Note: the PDK is modified. The flow below ran on ASAP7 with modified .lib files, in which the cells' delays, pin capacitances and power were randomly rescaled. The results are therefore not those of the original ASAP7. The other PDK files (.lef, .gds, wire RC) are unchanged.

<file path="config.mk">
export PLATFORM = asap7
export DESIGN_NAME = cpu_fetchunit
export DESIGN_NICKNAME = d
export VERILOG_FILES = /design/src/rtl/cpu_pkg.sv /design/src/rtl/cpu_fetchunit.sv
export SDC_FILE = /design/constraint.sdc
export NUM_CORES = 1
export LEC_CHECK = 0
export BUFFER_PORTS_ARGS = -buffer_cell BUFx2_ASAP7_75t_R
export CELL_PAD_IN_SITES_DETAIL_PLACEMENT = 1
export CELL_PAD_IN_SITES_GLOBAL_PLACEMENT = 2
export CORE_ASPECT_RATIO = 1.1
export CORE_MARGIN = 1.5
export CORE_UTILIZATION = 40
export CORNER = TC
export CTS_BUF_LIST = BUFx4_ASAP7_75t_R
export CTS_CLUSTER_DIAMETER = 25
export DETAILED_ROUTE_END_ITERATION = 7
export PLACE_DENSITY_LB_ADDON = 0.1
export SLEW_MARGIN = 40
export SYNTH_ARGS = -nofsm -noshare
export SYNTH_HDL_FRONTEND = slang
export SYNTH_SLANG_ARGS = --single-unit
export TC_NLDM_LIB_FILES = /design/modified/asap7sc7p5t_AO_RVT_TT_nldm_211120.lib /design/modified/asap7sc7p5t_INVBUF_RVT_TT_nldm_220122.lib /design/modified/asap7sc7p5t_OA_RVT_TT_nldm_211120.lib /design/modified/asap7sc7p5t_SIMPLE_RVT_TT_nldm_211120.lib /design/modified/asap7sc7p5t_SEQ_RVT_TT_nldm_220123.lib
</file>
<file path="constraint.sdc">
# times in ps, capacitances in fF
create_clock -name clk -period 1455 [get_ports clk]
set_input_delay 291 -clock clk [delete_from_list [all_inputs] [get_ports clk]]
set_output_delay 291 -clock clk [all_outputs]
set_load 10 [all_outputs]
</file>
<file path="src/rtl/cpu_pkg.sv">
// cpu_pkg: definitions shared by the instruction fetch unit and its users.
//   state_t      - fetch FSM state encoding (IDLE, REQ, HOLD)
//   INSTR_W      - instruction / address width
//   PC_INC       - sequential fetch stride in bytes
//   align_word() - clears the two byte-offset bits of an address
package cpu_pkg;

    localparam int INSTR_W = 32;
    localparam logic [INSTR_W-1:0] PC_INC = 32'd4;

    typedef enum logic [1:0] {
        ST_IDLE = 2'd0,
        ST_REQ  = 2'd1,
        ST_HOLD = 2'd2
    } state_t;

    function automatic logic [INSTR_W-1:0] align_word(input logic [INSTR_W-1:0] addr);
        return addr & 32'hFFFF_FFFC;
    endfunction

endpackage

</file>
<file path="src/rtl/cpu_fetchunit.sv">
// cpu_fetchunit: single-outstanding-request instruction fetch unit.
// Ports:
//   clk, rst            - clock, asynchronous active-high reset
//   mem_req, mem_addr   - instruction memory read request / word address
//   mem_ack, mem_rdata  - read completion strobe and instruction word
//   instr, instr_pc     - fetched instruction and its address to the datapath
//   instr_valid         - instr/instr_pc valid
//   instr_ready         - datapath accepts instr this cycle
//   redirect, redirect_pc - jump / taken-branch request and target
module cpu_fetchunit
    import cpu_pkg::*;
#(
    parameter logic [31:0] RESET_PC = 32'h0000_0000
) (
    input  logic               clk,
    input  logic               rst,
    output logic               mem_req,
    output logic [31:0]        mem_addr,
    input  logic               mem_ack,
    input  logic [INSTR_W-1:0] mem_rdata,
    output logic [INSTR_W-1:0] instr,
    output logic [31:0]        instr_pc,
    output logic               instr_valid,
    input  logic               instr_ready,
    input  logic               redirect,
    input  logic [31:0]        redirect_pc
);

    state_t             r_state;
    logic [31:0]        r_pc;
    logic [INSTR_W-1:0] r_instr;
    logic [31:0]        r_instr_pc;
    logic               r_instr_valid;
    logic               r_kill;
    logic [31:0]        r_kill_pc;

    state_t             w_state_next;
    logic [31:0]        w_pc_next;
    logic [INSTR_W-1:0] w_instr_next;
    logic [31:0]        w_instr_pc_next;
    logic               w_instr_valid_next;
    logic               w_kill_next;
    logic [31:0]        w_kill_pc_next;
    logic [31:0]        w_redirect_aligned;

    assign w_redirect_aligned = align_word(redirect_pc);

    // The request address is the fetch PC itself; a redirect during an
    // outstanding request goes to r_kill_pc so the address stays stable.
    assign mem_req     = (r_state == ST_REQ);
    assign mem_addr    = r_pc;
    assign instr       = r_instr;
    assign instr_pc    = r_instr_pc;
    assign instr_valid = r_instr_valid;

    always_comb begin
        w_state_next       = r_state;
        w_pc_next          = r_pc;
        w_instr_next       = r_instr;
        w_instr_pc_next    = r_instr_pc;
        w_instr_valid_next = r_instr_valid;
        w_kill_next        = r_kill;
        w_kill_pc_next     = r_kill_pc;

        case (r_state)
            ST_IDLE: begin
                w_state_next = ST_REQ;
                if (redirect) begin
                    w_pc_next = w_redirect_aligned;
                end
            end
            ST_REQ: begin
                if (mem_ack) begin
                    if (r_kill || redirect) begin
                        // Stale data: drop it and restart at the newest target.
                        w_kill_next = 1'b0;
                        w_pc_next   = redirect ? w_redirect_aligned : r_kill_pc;
                    end else begin
                        w_instr_next       = mem_rdata;
                        w_instr_pc_next    = r_pc;
                        w_instr_valid_next = 1'b1;
                        w_state_next       = ST_HOLD;
                    end
                end else if (redirect) begin
                    w_kill_next    = 1'b1;
                    w_kill_pc_next = w_redirect_aligned;
                end
            end
            ST_HOLD: begin
                // A redirect wins over a simultaneous handshake for the next PC.
                if (redirect) begin
                    w_instr_valid_next = 1'b0;
                    w_pc_next          = w_redirect_aligned;
                    w_state_next       = ST_REQ;
                end else if (r_instr_valid && instr_ready) begin
                    w_instr_valid_next = 1'b0;
                    w_pc_next          = r_pc + PC_INC;
                    w_state_next       = ST_REQ;
                end
            end
            default: begin
                w_state_next = ST_IDLE;
            end
        endcase
    end

    always_ff @(posedge clk or posedge rst) begin
        if (rst) begin
            r_state       <= ST_IDLE;
            r_pc          <= RESET_PC;
            r_instr       <= '0;
            r_instr_pc    <= RESET_PC;
            r_instr_valid <= 1'b0;
            r_kill        <= 1'b0;
            r_kill_pc     <= RESET_PC;
        end else begin
            r_state       <= w_state_next;
            r_pc          <= w_pc_next;
            r_instr       <= w_instr_next;
            r_instr_pc    <= w_instr_pc_next;
            r_instr_valid <= w_instr_valid_next;
            r_kill        <= w_kill_next;
            r_kill_pc     <= w_kill_pc_next;
        end
    end

endmodule

</file>
<file path="asap7_excerpts/config.mk">
# Excerpt of asap7/config.mk
# A value set with ?= is a default, which the design's own settings replace.
export DONT_USE_CELLS          = *x1p*_ASAP7* *xp*_ASAP7*
export DONT_USE_CELLS          += SDF* ICG*
export PLACE_DENSITY ?= 0.60
export MIN_ROUTING_LAYER       ?= M2
export MIN_CLK_ROUTING_LAYER   ?= M4
export MAX_ROUTING_LAYER       ?= M7
</file>
<file path="asap7_excerpts/tech.lef">
# Excerpt of asap7/lef/asap7_tech_1x_201209.lef
LAYER M1
  TYPE ROUTING ;
  DIRECTION VERTICAL ;
  PITCH 0.036 ;
  WIDTH 0.018 ;
END M1
LAYER M2
  TYPE ROUTING ;
  DIRECTION HORIZONTAL ;
  WIDTH 0.018 ;
  PITCH 0.045 0.036 ;
END M2
LAYER M3
  TYPE ROUTING ;
  DIRECTION VERTICAL ;
  PITCH 0.036 ;
  WIDTH 0.018 ;
END M3
LAYER M4
  TYPE ROUTING ;
  DIRECTION HORIZONTAL ;
  PITCH 0.048 ;
  WIDTH 0.024 ;
END M4
LAYER M5
  TYPE ROUTING ;
  DIRECTION VERTICAL ;
  PITCH 0.048 ;
  WIDTH 0.024 ;
END M5
LAYER M6
  TYPE ROUTING ;
  DIRECTION HORIZONTAL ;
  PITCH 0.064 ;
  WIDTH 0.032 ;
END M6
LAYER M7
  TYPE ROUTING ;
  DIRECTION VERTICAL ;
  PITCH 0.064 ;
  WIDTH 0.032 ;
  TYPE ROUTING ;
  DIRECTION VERTICAL ;
END M7
# Excerpt of asap7/lef/asap7sc7p5t_28_R_1x_220121a.lef
SITE asap7sc7p5t
  CLASS CORE ;
  SIZE 0.054 BY 0.270 ;
END asap7sc7p5t
</file>
<file path="asap7_excerpts/setRC.tcl">
# Excerpt of asap7/setRC.tcl
# Resistance in kohm and capacitance in fF, per um of wire. Final timing uses extracted values instead.
set_layer_rc -layer M2 -resistance 4.62311E-02 -capacitance 1.84542E-01
set_layer_rc -layer M3 -resistance 3.63251E-02 -capacitance 1.53955E-01
set_layer_rc -layer M4 -resistance 2.03083E-02 -capacitance 1.89434E-01
set_layer_rc -layer M5 -resistance 1.93005E-02 -capacitance 1.71593E-01
set_layer_rc -layer M6 -resistance 1.18619E-02 -capacitance 1.76146E-01
set_layer_rc -layer M7 -resistance 1.25311E-02 -capacitance 1.47030E-01
set_wire_rc -signal -resistance 3.23151E-02 -capacitance 1.73323E-01
set_wire_rc -clock -resistance 5.13971E-02 -capacitance 1.44549E-01
</file>
<file path="asap7_excerpts/modified/cells.lib">
/* modified .lib (not the original values) */
/* Excerpt of the modified library that the flow read. It holds, for a selection of cell families,
   the type with the most total area after synthesis (run 1). Some cells of the worst setup path
   after layout (run 1) are included. Delay tables are given for some arcs of that path, cut to the
   rows and columns near its slews and loads. The other tables are samples, cut to their first index
   points. Units and nominal conditions, the same in each file, are given once. Everything else is
   left out. */
/* /design/modified/asap7sc7p5t_AO_RVT_TT_nldm_211120.lib (modified) */
library (asap7sc7p5t_AO_RVT_TT_nldm_211120) {
  delay_model : table_lookup;
  capacitive_load_unit (1,ff);
  leakage_power_unit : "1pW";
  time_unit : "1ps";
  voltage_unit : "1V";
  input_threshold_pct_fall : 50;
  input_threshold_pct_rise : 50;
  nom_voltage : 0.7;
  output_threshold_pct_fall : 50;
  output_threshold_pct_rise : 50;
  slew_lower_threshold_pct_fall : 10;
  slew_lower_threshold_pct_rise : 10;
  slew_upper_threshold_pct_fall : 90;
  slew_upper_threshold_pct_rise : 90;
  lu_table_template (delay_template_7x7_x1) {
    variable_1 : input_net_transition;
    variable_2 : total_output_net_capacitance;
  }
  power_lut_template (power_template_7x7_x1) {
    variable_1 : input_transition_time;
    variable_2 : total_output_net_capacitance;
  }
  cell (AO21x1_ASAP7_75t_R) {
    area : 0.08748;
    leakage_power () {
      value : 109.2;
    }
    pin (Y) {
      direction : output;
      function : "(A1 * A2) + (B)";
      timing () {
        related_pin : "A1";
        timing_sense : positive_unate;
        timing_type : combinational;
        cell_rise (delay_template_7x7_x1) {
          index_1 ("5, 10, 20");
          index_2 ("0.72, 1.44");
          values ( \
            "13.1262, 15.7026", \
            "13.9984, 16.5735", \
            "15.6005, 18.1784" \
          );
        }
      }
      internal_power () {
        related_pin : "B";
        when : "(!A1 * !A2)";
        rise_power (power_template_7x7_x1) {
          index_1 ("5, 10");
          index_2 ("0.72, 1.44");
          values ( \
            "0.109158, 0.113536", \
            "0.104665, 0.108796" \
          );
        }
      }
    }
    pin (A1) {
      direction : input;
      capacitance : 0.594947;
    }
    pin (A2) {
      direction : input;
      capacitance : 0.609921;
    }
    pin (B) {
      direction : input;
      capacitance : 0.610689;
    }
  }
}
/* /design/modified/asap7sc7p5t_INVBUF_RVT_TT_nldm_220122.lib (modified) */
library (asap7sc7p5t_INVBUF_RVT_TT_nldm_211120) {
  lu_table_template (delay_template_7x7_x1) {
    variable_1 : input_net_transition;
    variable_2 : total_output_net_capacitance;
  }
  cell (BUFx2_ASAP7_75t_R) {
    area : 0.0729;
    leakage_power () {
      value : 87.3126;
    }
    pin (Y) {
      direction : output;
      function : "A";
      timing () {
        related_pin : "A";
        timing_sense : positive_unate;
        timing_type : combinational;
        cell_rise (delay_template_7x7_x1) {
          index_1 ("10, 20, 40");
          index_2 ("2.88, 5.76, 11.52, 23.04");
          values ( \
            "18.6676, 23.84, 33.5063, 52.6833", \
            "21.4326, 26.4895, 36.1535, 55.3702", \
            "26.0736, 31.1832, 40.8886, 60.056" \
          );
        }
      }
    }
    pin (A) {
      direction : input;
      capacitance : 0.59305;
    }
  }
  cell (INVx1_ASAP7_75t_R) {
    area : 0.04374;
    leakage_power () {
      value : 21.9983;
    }
    pin (Y) {
      direction : output;
      function : "!A";
    }
    pin (A) {
      direction : input;
      capacitance : 0.595131;
    }
  }
  cell (INVx2_ASAP7_75t_R) {
    area : 0.05832;
    pin (Y) {
      direction : output;
      function : "!A";
      timing () {
        related_pin : "A";
        timing_sense : negative_unate;
        timing_type : combinational;
        cell_rise (delay_template_7x7_x1) {
          index_1 ("20, 40, 80");
          index_2 ("1.44, 2.88");
          values ( \
            "15.0562, 20.1541", \
            "20.2217, 27.3136", \
            "27.2339, 37.0499" \
          );
        }
      }
    }
    pin (A) {
      direction : input;
      capacitance : 1.1451;
    }
  }
}
/* /design/modified/asap7sc7p5t_OA_RVT_TT_nldm_211120.lib (modified) */
library (asap7sc7p5t_OA_RVT_TT_nldm_211120) {
  lu_table_template (delay_template_7x7_x1) {
    variable_1 : input_net_transition;
    variable_2 : total_output_net_capacitance;
  }
  power_lut_template (power_template_7x7_x1) {
    variable_1 : input_transition_time;
    variable_2 : total_output_net_capacitance;
  }
  cell (OA21x2_ASAP7_75t_R) {
    area : 0.10206;
    leakage_power () {
      value : 101.359;
    }
    pin (Y) {
      direction : output;
      function : "(A1 * B) + (A2 * B)";
      timing () {
        related_pin : "A1";
        timing_sense : positive_unate;
        timing_type : combinational;
        cell_rise (delay_template_7x7_x1) {
          index_1 ("5, 10, 20");
          index_2 ("1.44, 2.88");
          values ( \
            "18.5107, 21.7472", \
            "19.8454, 23.0797", \
            "22.7505, 25.9356" \
          );
        }
      }
      internal_power () {
        related_pin : "B";
        when : "(!A1 * A2)";
        rise_power (power_template_7x7_x1) {
          index_1 ("5, 10");
          index_2 ("1.44, 2.88");
          values ( \
            "0.223122, 0.233904", \
            "0.218365, 0.228822" \
          );
        }
      }
    }
    pin (A1) {
      direction : input;
      capacitance : 0.465935;
    }
    pin (A2) {
      direction : input;
      capacitance : 0.491308;
    }
    pin (B) {
      direction : input;
      capacitance : 0.481029;
    }
  }
}
/* /design/modified/asap7sc7p5t_SIMPLE_RVT_TT_nldm_211120.lib (modified) */
library (asap7sc7p5t_SIMPLE_RVT_TT_nldm_211120) {
  lu_table_template (delay_template_7x7_x1) {
    variable_1 : input_net_transition;
    variable_2 : total_output_net_capacitance;
  }
  cell (AND3x1_ASAP7_75t_R) {
    area : 0.08748;
    leakage_power () {
      value : 69.5244;
    }
    pin (Y) {
      direction : output;
      function : "(A * B * C)";
      timing () {
        related_pin : "A";
        timing_sense : positive_unate;
        timing_type : combinational;
        cell_rise (delay_template_7x7_x1) {
          index_1 ("5, 10");
          index_2 ("0.72, 1.44, 2.88");
          values ( \
            "18.6177, 21.8328, 27.3311", \
            "19.7192, 22.9744, 28.4095" \
          );
        }
      }
    }
    pin (A) {
      direction : input;
      capacitance : 0.572062;
    }
    pin (B) {
      direction : input;
      capacitance : 0.536425;
    }
    pin (C) {
      direction : input;
      capacitance : 0.535721;
    }
  }
  cell (NAND2x1_ASAP7_75t_R) {
    area : 0.08748;
    leakage_power () {
      value : 71.1637;
    }
    pin (Y) {
      direction : output;
      function : "(!A) + (!B)";
      timing () {
        related_pin : "B";
        timing_sense : negative_unate;
        timing_type : combinational;
        cell_fall (delay_template_7x7_x1) {
          index_1 ("80, 160, 320");
          index_2 ("2.88, 5.76, 11.52");
          values ( \
            "27.0184, 38.746, 56.5273", \
            "34.6187, 50.6772, 74.2132", \
            "42.8898, 64.9941, 97.74" \
          );
        }
      }
    }
    pin (A) {
      direction : input;
      capacitance : 1.03969;
    }
    pin (B) {
      direction : input;
      capacitance : 1.03985;
    }
  }
  cell (NOR2x1_ASAP7_75t_R) {
    area : 0.08748;
    leakage_power () {
      value : 44.3139;
    }
    pin (Y) {
      direction : output;
      function : "(!A * !B)";
      timing () {
        related_pin : "A";
        timing_sense : negative_unate;
        timing_type : combinational;
        cell_rise (delay_template_7x7_x1) {
          index_1 ("5, 10");
          index_2 ("0.72, 1.44");
          values ( \
            "10.2557, 13.356", \
            "11.9173, 15.042" \
          );
        }
      }
    }
    pin (A) {
      direction : input;
      capacitance : 0.75102;
    }
    pin (B) {
      direction : input;
      capacitance : 0.762885;
    }
  }
  cell (OR3x1_ASAP7_75t_R) {
    area : 0.08748;
    leakage_power () {
      value : 46.4297;
    }
    pin (Y) {
      direction : output;
      function : "(A) + (B) + (C)";
      timing () {
        related_pin : "A";
        timing_sense : positive_unate;
        timing_type : combinational;
        cell_rise (delay_template_7x7_x1) {
          index_1 ("5, 10, 20");
          index_2 ("0.72, 1.44, 2.88");
          values ( \
            "12.9056, 15.874, 21.5153", \
            "14.531, 17.4939, 23.144", \
            "17.3197, 20.2898, 25.9461" \
          );
        }
      }
    }
    pin (A) {
      direction : input;
      capacitance : 0.656575;
    }
    pin (B) {
      direction : input;
      capacitance : 0.613899;
    }
    pin (C) {
      direction : input;
      capacitance : 0.614216;
    }
  }
  cell (TIEHIx1_ASAP7_75t_R) {
    area : 0.04374;
    leakage_power () {
      value : 0.78915;
    }
    pin (H) {
      direction : output;
      function : "1";
    }
  }
  cell (XNOR2x2_ASAP7_75t_R) {
    area : 0.16038;
    leakage_power () {
      value : 113.538;
    }
    pin (Y) {
      direction : output;
      function : "(A * B) + (!A * !B)";
      timing () {
        related_pin : "A";
        timing_sense : positive_unate;
        timing_type : combinational;
        when : "B";
        cell_rise (delay_template_7x7_x1) {
          index_1 ("5, 10");
          index_2 ("1.44, 2.88, 5.76");
          values ( \
            "31.5052, 36.8221, 45.953", \
            "33.1663, 38.4826, 47.6153" \
          );
        }
      }
    }
    pin (A) {
      direction : input;
      capacitance : 0.787851;
    }
    pin (B) {
      direction : input;
      capacitance : 0.761682;
    }
  }
}
/* /design/modified/asap7sc7p5t_SEQ_RVT_TT_nldm_220123.lib (modified) */
library (asap7sc7p5t_SEQ_RVT_TT_nldm_220123) {
  lu_table_template (delay_template_7x7) {
    variable_1 : input_net_transition;
    variable_2 : total_output_net_capacitance;
  }
  power_lut_template (passive_power_template_7x1) {
    variable_1 : input_transition_time;
  }
  cell (DFFASRHQNx1_ASAP7_75t_R) {
    area : 0.37908;
    leakage_power () {
      value : 181.79;
    }
    pin (QN) {
      direction : output;
      function : "IQN";
      timing () {
        related_pin : "CLK";
        timing_sense : non_unate;
        timing_type : rising_edge;
        cell_fall (delay_template_7x7) {
          index_1 ("10, 20, 40");
          index_2 ("1.44, 2.88");
          values ( \
            "46.6892, 53.7774", \
            "49.3092, 56.3988", \
            "53.7279, 60.8196" \
          );
        }
      }
    }
    pin (CLK) {
      direction : input;
      capacitance : 0.36569;
      internal_power () {
        when : "(!D * !RESETN * !SETN * !QN)";
        rise_power (passive_power_template_7x1) {
          index_1 ("5, 10");
          values ( \
            "0.307066, 0.303724" \
          );
        }
      }
    }
    pin (D) {
      direction : input;
      capacitance : 0.443726;
    }
    pin (RESETN) {
      direction : input;
      capacitance : 0.584434;
    }
    pin (SETN) {
      direction : input;
      capacitance : 0.852766;
    }
    ff (IQN,IQNN) {
      clear : "!SETN";
      clocked_on : "CLK";
      next_state : "!D";
      preset : "!RESETN";
    }
  }
}
</file>
The following results are with the modified .lib, not the original.
**Cells and area after synthesis (run 1), for the excerpt's cell types**

Cells by type:

| library cell | number | area (µm²) |
|---|---|---|
| DFFASRHQNx1 | 132 | 50.039 |
| AO21x1 | 108 | 9.448 |
| OA21x2 | 79 | 8.063 |
| INVx1 | 135 | 5.905 |
| BUFx2 | 57 | 4.155 |
| NOR2x1 | 41 | 3.587 |
| OR3x1 | 28 | 2.449 |
| NAND2x1 | 18 | 1.575 |
| AND3x1 | 11 | 0.962 |
| XNOR2x2 | 2 | 0.321 |
| TIEHIx1 | 1 | 0.044 |
| types not in the excerpt (25) | 166 | 21.491 |
| total | 778 | 108.038 |

**Slew, load and delay along the final worst setup path (run 1)**

With extracted wires. A load is pins plus wire; the timer also models wire resistance, so a delay can differ from the table's value at that load.

- Path kind: register to output
- Clock arrival at the launching flip-flop: 62.0 ps

Arc by arc:

| library cell | arc | edges | input wire delay (ps) | input transition (ps) | fanout | load capacitance (fF) | arc delay (ps) | output arrival (ps) |
|---|---|---|---|---|---|---|---|---|
| DFFASRHQNx1 | CLK to QN | rise to fall | 0.0 | 16.8 | 2 | 1.49 | 48.7 | 110.7 |
| INVx1 | A to Y | fall to rise | 0.1 | 21.9 | 8 | 7.59 | 54.3 | 165.1 |
| NAND2x1 | B to Y | rise to fall | 0.3 | 98.6 | 5 | 4.79 | 36.9 | 202.3 |
| INVx2 | A to Y | fall to rise | 0.7 | 49.7 | 2 | 2.21 | 26.0 | 228.9 |
| BUFx2 | A to Y | rise to rise | 0.4 | 30.2 | 1 | 10.31 | 35.9 | 265.2 |

- Arrival time: 266.3 ps
- Data required time: 1164.0 ps
- Setup slack: 897.7 ps

The following results are with the modified .lib, not the original.
==> results of run 1 <==
## kinds of logic (layout without fill, tap and decap cells)
group | after synthesis | after routing | synth area share, %
other | 1 | 132 | 0.0405
buffers and inverters | 196 | 347 | 9.74
flip-flops | 132 | 132 | 46.3
AND/OR/NAND/NOR | 139 | 139 | 11.9
XOR/XNOR | 2 | 2 | 0.297
AO/OA/AOI/OAI | 308 | 308 | 31.7
## final timing paths
kind                                    startpoint                        to  slack (ps)  cells past startpoint
setup / recovery            r_state[0]$_DFFE_PP0P_                   mem_req         898                      4
hold / removal             mem_addr[0]$_DFFE_PP0P_   mem_addr[0]$_DFFE_PP0P_          43                      1
setup reg to reg            r_state[1]$_DFFE_PP0P_  mem_addr[20]$_DFFE_PP0P_        1007                      6
hold reg to reg            mem_addr[0]$_DFFE_PP0P_   mem_addr[0]$_DFFE_PP0P_          43                      1
max in group asynchronous                      rst   mem_addr[5]$_DFFE_PP0P_        1030                      5
min in group asynchronous                      rst      instr[9]$_DFFE_PP0P_         261                      2
## cells in the mapped netlist (4+ instances only)
cell         count
DFFASRHQNx1    132
INVx1          135
AND3x1          11
AOI22x1         12
OR4x1           18
AO22x1          42
OA21x2          79
AO32x1          14
BUFx2           57
NOR2x1          41
OR5x1            4
AND2x2           9
OAI21x1         14
AO21x1         108
NAND2x1         18
OR3x1           28
AO221x1          6
OAI22x1          7
AO222x2          6
OA31x2           4
## routing by layer
layer / routed length, um / global-route usage [%] / vias to the layer above
M5: 82 / 2.25 / 0
M6: 0 / 0 / 0
M3: 1240 / 15.9 / 477
M4: 260 / 2.54 / 87
M7: 0 / 0 / -
M2: 1280 / 24.1 / 4810
M1: - / - / 3100
## critical path, delay by kind of cell (launching register included)
family	cells	cell delay (ps)
buf+inv	3	116
flops	1	49
simple gates	1	37
## cell type report
class                           instances  area, um^2  share of cell area (%)
Sequential cell                       132        50.0                    38.6
Multi-Input combinational cell        449        47.4                    36.6
Timing Repair Buffer                  180        14.0                    10.8
Inverter                              135        5.96                    4.60
Tie cell                              132        5.77                    4.45
Tap cell                              126        3.67                    2.83
Clock buffer                           20        2.04                    1.57
Clock inverter                         12       0.729                   0.562
## stage by stage
| stage | instance area [um^2] | hold WS, ps | instances | utilization, % | worst slack [ps] |
|---|---|---|---|---|---|
| finish | 130 | 42.9 | 1186 | 48.8 | 898 |
| global route | 130 | 45.0 | 1186 | 48.8 | 879 |
| CTS | 128 | 43.1 | 1178 | 48.3 | 894 |
| detailed placement | 126 | 43.4 | 1146 | 47.3 | 860 |
| global placement | 126 | 43.4 | 1146 | 47.3 | 862 |
| floorplan | 114 | 41.6 | 909 | - | 772 |
## sequential cells by signal (all words and copies together), names as in the netlist
| name | count |
|---|---|
| instr | 32 |
| instr_pc | 32 |
| mem_addr | 32 |
| r_kill_pc | 32 |
| r_state | 2 |
| instr_valid | 1 |
| r_kill | 1 |
## power groups by stage
stage	combinational (mW)	clock, mW	sequential (mW)
5_1_grt	0.483	0.0722	0.247
3_5_place_dp	0.464	0	0.248
2_1_floorplan	0.388	0	0.243
3_3_place_gp	0.462	0	0.247
4_1_cts	0.465	0.0694	0.244
6_report	0.464	0.0678	0.244
==> impl_metrics.env, run 1 <==
export IMPL_syn_inst=778
export IMPL_ys_flop_type="DFFASRHQNx1"
export IMPL_switching_share_pct=45.0
export IMPL_layout_commonest_cell="BUFx2"
export IMPL_pwr_share_comb_pct=59.8
export IMPL_wl_per_cell_um=2.41
export IMPL_ir_drop_mv=2.73
export IMPL_grt_overflow_total=0
export IMPL_fmax_mhz=1790
export IMPL_slew_violations=0
export IMPL_synthTopCellsByArea="DFFASRHQNx1 (46%), AO21x1 (8.7%), OA21x2 (7.5%)"
export IMPL_start_util_pct=40.7
export IMPL_clock_sinks=132
export IMPL_critPathCaptureType="primary output"
export IMPL_hpwl_um=1960
export IMPL_yosysTopAreaCellShare_pct=46.3
export IMPL_drt_iter0_markers=202
export IMPL_yosysSeqAreaShare_pct=46.3
export IMPL_routabilityCongestion=0.541
export IMPL_tns_ps=0
export IMPL_cts_root_buf="BUFx4"
export IMPL_crit_path_max_fanout=8
export IMPL_crit_required_ps=1164
export IMPL_async_flop_share_pct=100
export IMPL_powerDensity_mw_per_mm2=5990
export IMPL_netlist_area_um2=108
export IMPL_htreeDepth=4
export IMPL_core_um2=265
export IMPL_ant_nets=0
export IMPL_viasPerCell=7.15
export IMPL_final_cell_mix="BUFx2 (164), INVx1 (136), DFFASRHQNx1 (132), TIEHIx1 (132), AO21x1 (108)"
export IMPL_p_sw_mw=0.349
export IMPL_track_usage_pct=9.06
export IMPL_area_growth_pct=20.0
export IMPL_startpoint_type="flip-flop"
export IMPL_period_minus_slack_ps=557
export IMPL_fp_dieArea_um2=378
export IMPL_floorplan_rows=63
export IMPL_fp_dieH_um=20.2
export IMPL_hold_buffers=0
export IMPL_seq_power_share_pct=31.5
export IMPL_p_leak_nw=52.0
export IMPL_cts_tree="built"
export IMPL_clk_latency_ps=63
export IMPL_cts_resized=0
export IMPL_fp_dieW_um=18.7
export IMPL_max_slew_margin_pct=47.9
export IMPL_p_clk_share_pct=8.7
export IMPL_maxCapViolCount=0
export IMPL_firstDrtPassIters=4
export IMPL_tightest_slew_ps=167
export IMPL_io_pins=167
export IMPL_grt_max_degree=78
export IMPL_vias=8474
export IMPL_nFillCells=1859
export IMPL_ys_ff_latch=132
export IMPL_rsz0062_at_grt="false"
export IMPL_cts_buffers=17
export IMPL_ys_types=36
export IMPL_clk_pin_slew_ps=17
export IMPL_p_int_mw=0.427
export IMPL_synth_top_area_cell="DFFASRHQNx1"
export IMPL_finalSetupViolCount=0
export IMPL_crit_type="flip-flop to primary output"
export IMPL_post_route_period_util_pct=38.3
export IMPL_slowest_stage="INVx1"
export IMPL_postCtsSetupBuffers=0
export IMPL_arrival_ps=266
export IMPL_status="finished clean"
export IMPL_synth_area_per_cell_um2=0.139
export IMPL_fin_skew_ps=4.52
export IMPL_min_path_type="flip-flop to flip-flop"
export IMPL_slowest_delay_ps=54
export IMPL_grt_pass1_wl_um=4340
export IMPL_power_total_mw=0.777
export IMPL_layout_nets=1116
export IMPL_drc_errors=0
export IMPL_yosysWarnings=1
export IMPL_drive_gt1_share_pct=30.5
export IMPL_first_global_vias=7698
export IMPL_hold_violations=0
export IMPL_crit_chain="INVx1, NAND2x1, INVx2, BUFx2"
export IMPL_routed_wl_um=2860
export IMPL_cts_buffer_depth=2
export IMPL_diodes=0
export IMPL_port_buffers=164
Note: power is estimated with default switching activity, not from simulation.
==> run 2, diff against run 1 <==
--- a/config.mk
+++ b/config.mk
@@ -10,7 +10,7 @@
 export CELL_PAD_IN_SITES_GLOBAL_PLACEMENT = 2
 export CORE_ASPECT_RATIO = 1.1
 export CORE_MARGIN = 1.5
-export CORE_UTILIZATION = 40
+export CORE_UTILIZATION = 38
 export CORNER = TC
 export CTS_BUF_LIST = BUFx4_ASAP7_75t_R
 export CTS_CLUSTER_DIAMETER = 25
==> constraint.sdc (replaced) <==
# times in ps, capacitances in fF
create_clock -name clk -period 540 [get_ports clk]
set_input_delay 108 -clock clk [delete_from_list [all_inputs] [get_ports clk]]
set_output_delay 108 -clock clk [all_outputs]
set_load 10 [all_outputs]
The following results are with the modified .lib, not the original.
==> run 2 against run 1 <==
  * Die area rose by 4.4%
  * Combinational power increased to 2.7 times the previous value
  * Clock-buffer cell count is 2 higher
  * Via count about the same
  * Sequential power grew to 2.7 times the previous value
  * Flip-flop and latch count is the same
  * Total power increased to 2.7 times the previous value
  * Worst hold slack gained 0.44 ps
  * Wire length rose by 1.8%
  * Sequential share of layout area barely moved
  * Largest cell class unchanged
==> impl_metrics.env, run 2 (same netlist as run 1, synthesis figures left out) <==
export IMPL_hpwl_um=2020
export IMPL_drive_gt1_share_pct=30.5
export IMPL_critical_path_top_delay_family="compound AO/OA/AOI/OAI gates"
export IMPL_worstHoldStart="mem_addr[0]$_DFFE_PP0P_"
export IMPL_first_global_vias=7554
export IMPL_clock_sinks=132
export IMPL_arrival_ps=426
export IMPL_layout_nets=1114
export IMPL_htreeDepth=4
export IMPL_drt_iter0_markers=238
export IMPL_worst_slack_ps=160
export IMPL_cts_buffers=17
export IMPL_critPathCaptureType="flip-flop"
export IMPL_place_area_um2=127
export IMPL_start_util_pct=38.4
export IMPL_clk_pin_slew_ps=17
export IMPL_status="finished clean"
export IMPL_core_um2=281
export IMPL_crit_path_max_fanout=24
export IMPL_cts_root_buf="BUFx4"
export IMPL_grt_pass1_wl_um=4430
export IMPL_finalSetupViolCount=0
export IMPL_fmax_mhz=2630
export IMPL_crit_required_ps=586
export IMPL_fp_dieW_um=19.1
export IMPL_final_area_um2=130
export IMPL_final_cells=1187
export IMPL_startpoint_type="primary input"
export IMPL_diodes=0
export IMPL_maxCapViolCount=0
export IMPL_period_minus_slack_ps=380
export IMPL_dr_wl_m4_um=247
export IMPL_hold_violations=0
export IMPL_tightest_slew_ps=172
export IMPL_post_route_period_util_pct=70.4
export IMPL_vias=8471
export IMPL_max_slew_margin_pct=46.3
export IMPL_crit_start="redirect"
export IMPL_highest_layer="M5"
export IMPL_postCtsSetupBuffers=0
export IMPL_tns_ps=0
export IMPL_post_place_ws_ps=99.9
export IMPL_power_total_mw=2.10
export IMPL_ant_nets=0
export IMPL_port_buffers=164
export IMPL_fin_skew_ps=4.98
export IMPL_grt_max_degree=66
export IMPL_io_pins=167
export IMPL_viasPerCell=7.14
export IMPL_slew_violations=0
export IMPL_track_usage_pct=8.80
export IMPL_fp_dieH_um=20.7
export IMPL_wl_m2_um=1300
export IMPL_placed_cells=1154
export IMPL_wl_per_cell_um=2.45
export IMPL_cts_resized=0
export IMPL_clk_latency_ps=64
export IMPL_rsz0062_at_grt="false"
export IMPL_cts_buffer_depth=2
export IMPL_firstDrtPassIters=4
export IMPL_min_path_type="flip-flop to flip-flop"
export IMPL_fp_dieArea_um2=395
export IMPL_path_buf_inv=3
export IMPL_layout_commonest_cell="BUFx2"
export IMPL_wl_m3_um=1290
export IMPL_grt_overflow_total=0
export IMPL_ir_drop_mv=5.84
export IMPL_crit_chain="BUFx2, INVx1, BUFx3, AO21x1, NAND2x1, OA22x2"
export IMPL_cts_tree="built"
export IMPL_area_growth_pct=20.1
export IMPL_routabilityCongestion=0.544
export IMPL_drc_errors=0
export IMPL_p_leak_nw=52.0
export IMPL_crit_type="primary input to flip-flop"
export IMPL_final_cell_mix="BUFx2 (164), INVx1 (134), DFFASRHQNx1 (132), TIEHIx1 (132), AO21x1 (108)"
export IMPL_hold_buffers=0
export IMPL_routed_wl_um=2910
export IMPL_slowest_delay_ps=91
export IMPL_floorplan_rows=65
export IMPL_slowest_stage="NAND2x1"
export IMPL_powerDensity_mw_per_mm2=16200
export IMPL_rr_startpoint="r_state[1]$_DFFE_PP0P_"
run 2: area by class of cell:
class	instances	area [um^2]
fillers	1938	152
flip-flops and latches	132	50.0
multi-input cells	449	47.4
repair buffers	178	13.9
inverters	135	5.96
tie cells	132	5.77
well taps	130	3.79
clock buffers	22	2.25
clock inverters	9	0.598
run 2: final timing paths:
| kind | end | slack [ps] | depth (start not counted) |
|---|---|---|---|
| worst max-delay path | mem_addr[20]$_DFFE_PP0P_ | 160 | 6 |
| worst min-delay path | mem_addr[0]$_DFFE_PP0P_ | 43 | 1 |
| worst max register to register | mem_addr[20]$_DFFE_PP0P_ | 168 | 5 |
| worst min register to register | mem_addr[0]$_DFFE_PP0P_ | 43 | 1 |
| max in group asynchronous | mem_addr[25]$_DFFE_PP0P_ | 384 | 4 |
| min in group asynchronous | instr[8]$_DFFE_PP0P_ | 55 | 2 |
run 2: power breakdown:
| group | internal (mW) | switching [mW] |
|---|---|---|
| registers | 0.570 | 0.0885 |
| logic | 0.493 | 0.759 |
| clock network | 0.0948 | 0.0954 |
| total | 1.16 | 0.943 |
run 2: metrics by stage:
step / util (%) / hold slack [ps]
after CTS: 46.0 / 43.4
after detailed placement: 45.0 / 43.6
after global placement: 44.8 / 43.6
after global routing: 46.1 / 44.1
after floorplan: - / 41.6
final: 46.1 / 43.3
run 2: metal layers:
metal  global-route usage [%]  vias to the layer above
M7                          0                        -
M6                          0                        0
M1                          -                     3095
M3                       15.7                      492
M5                       2.00                        0
M2                       22.8                     4792
M4                       2.87                       92
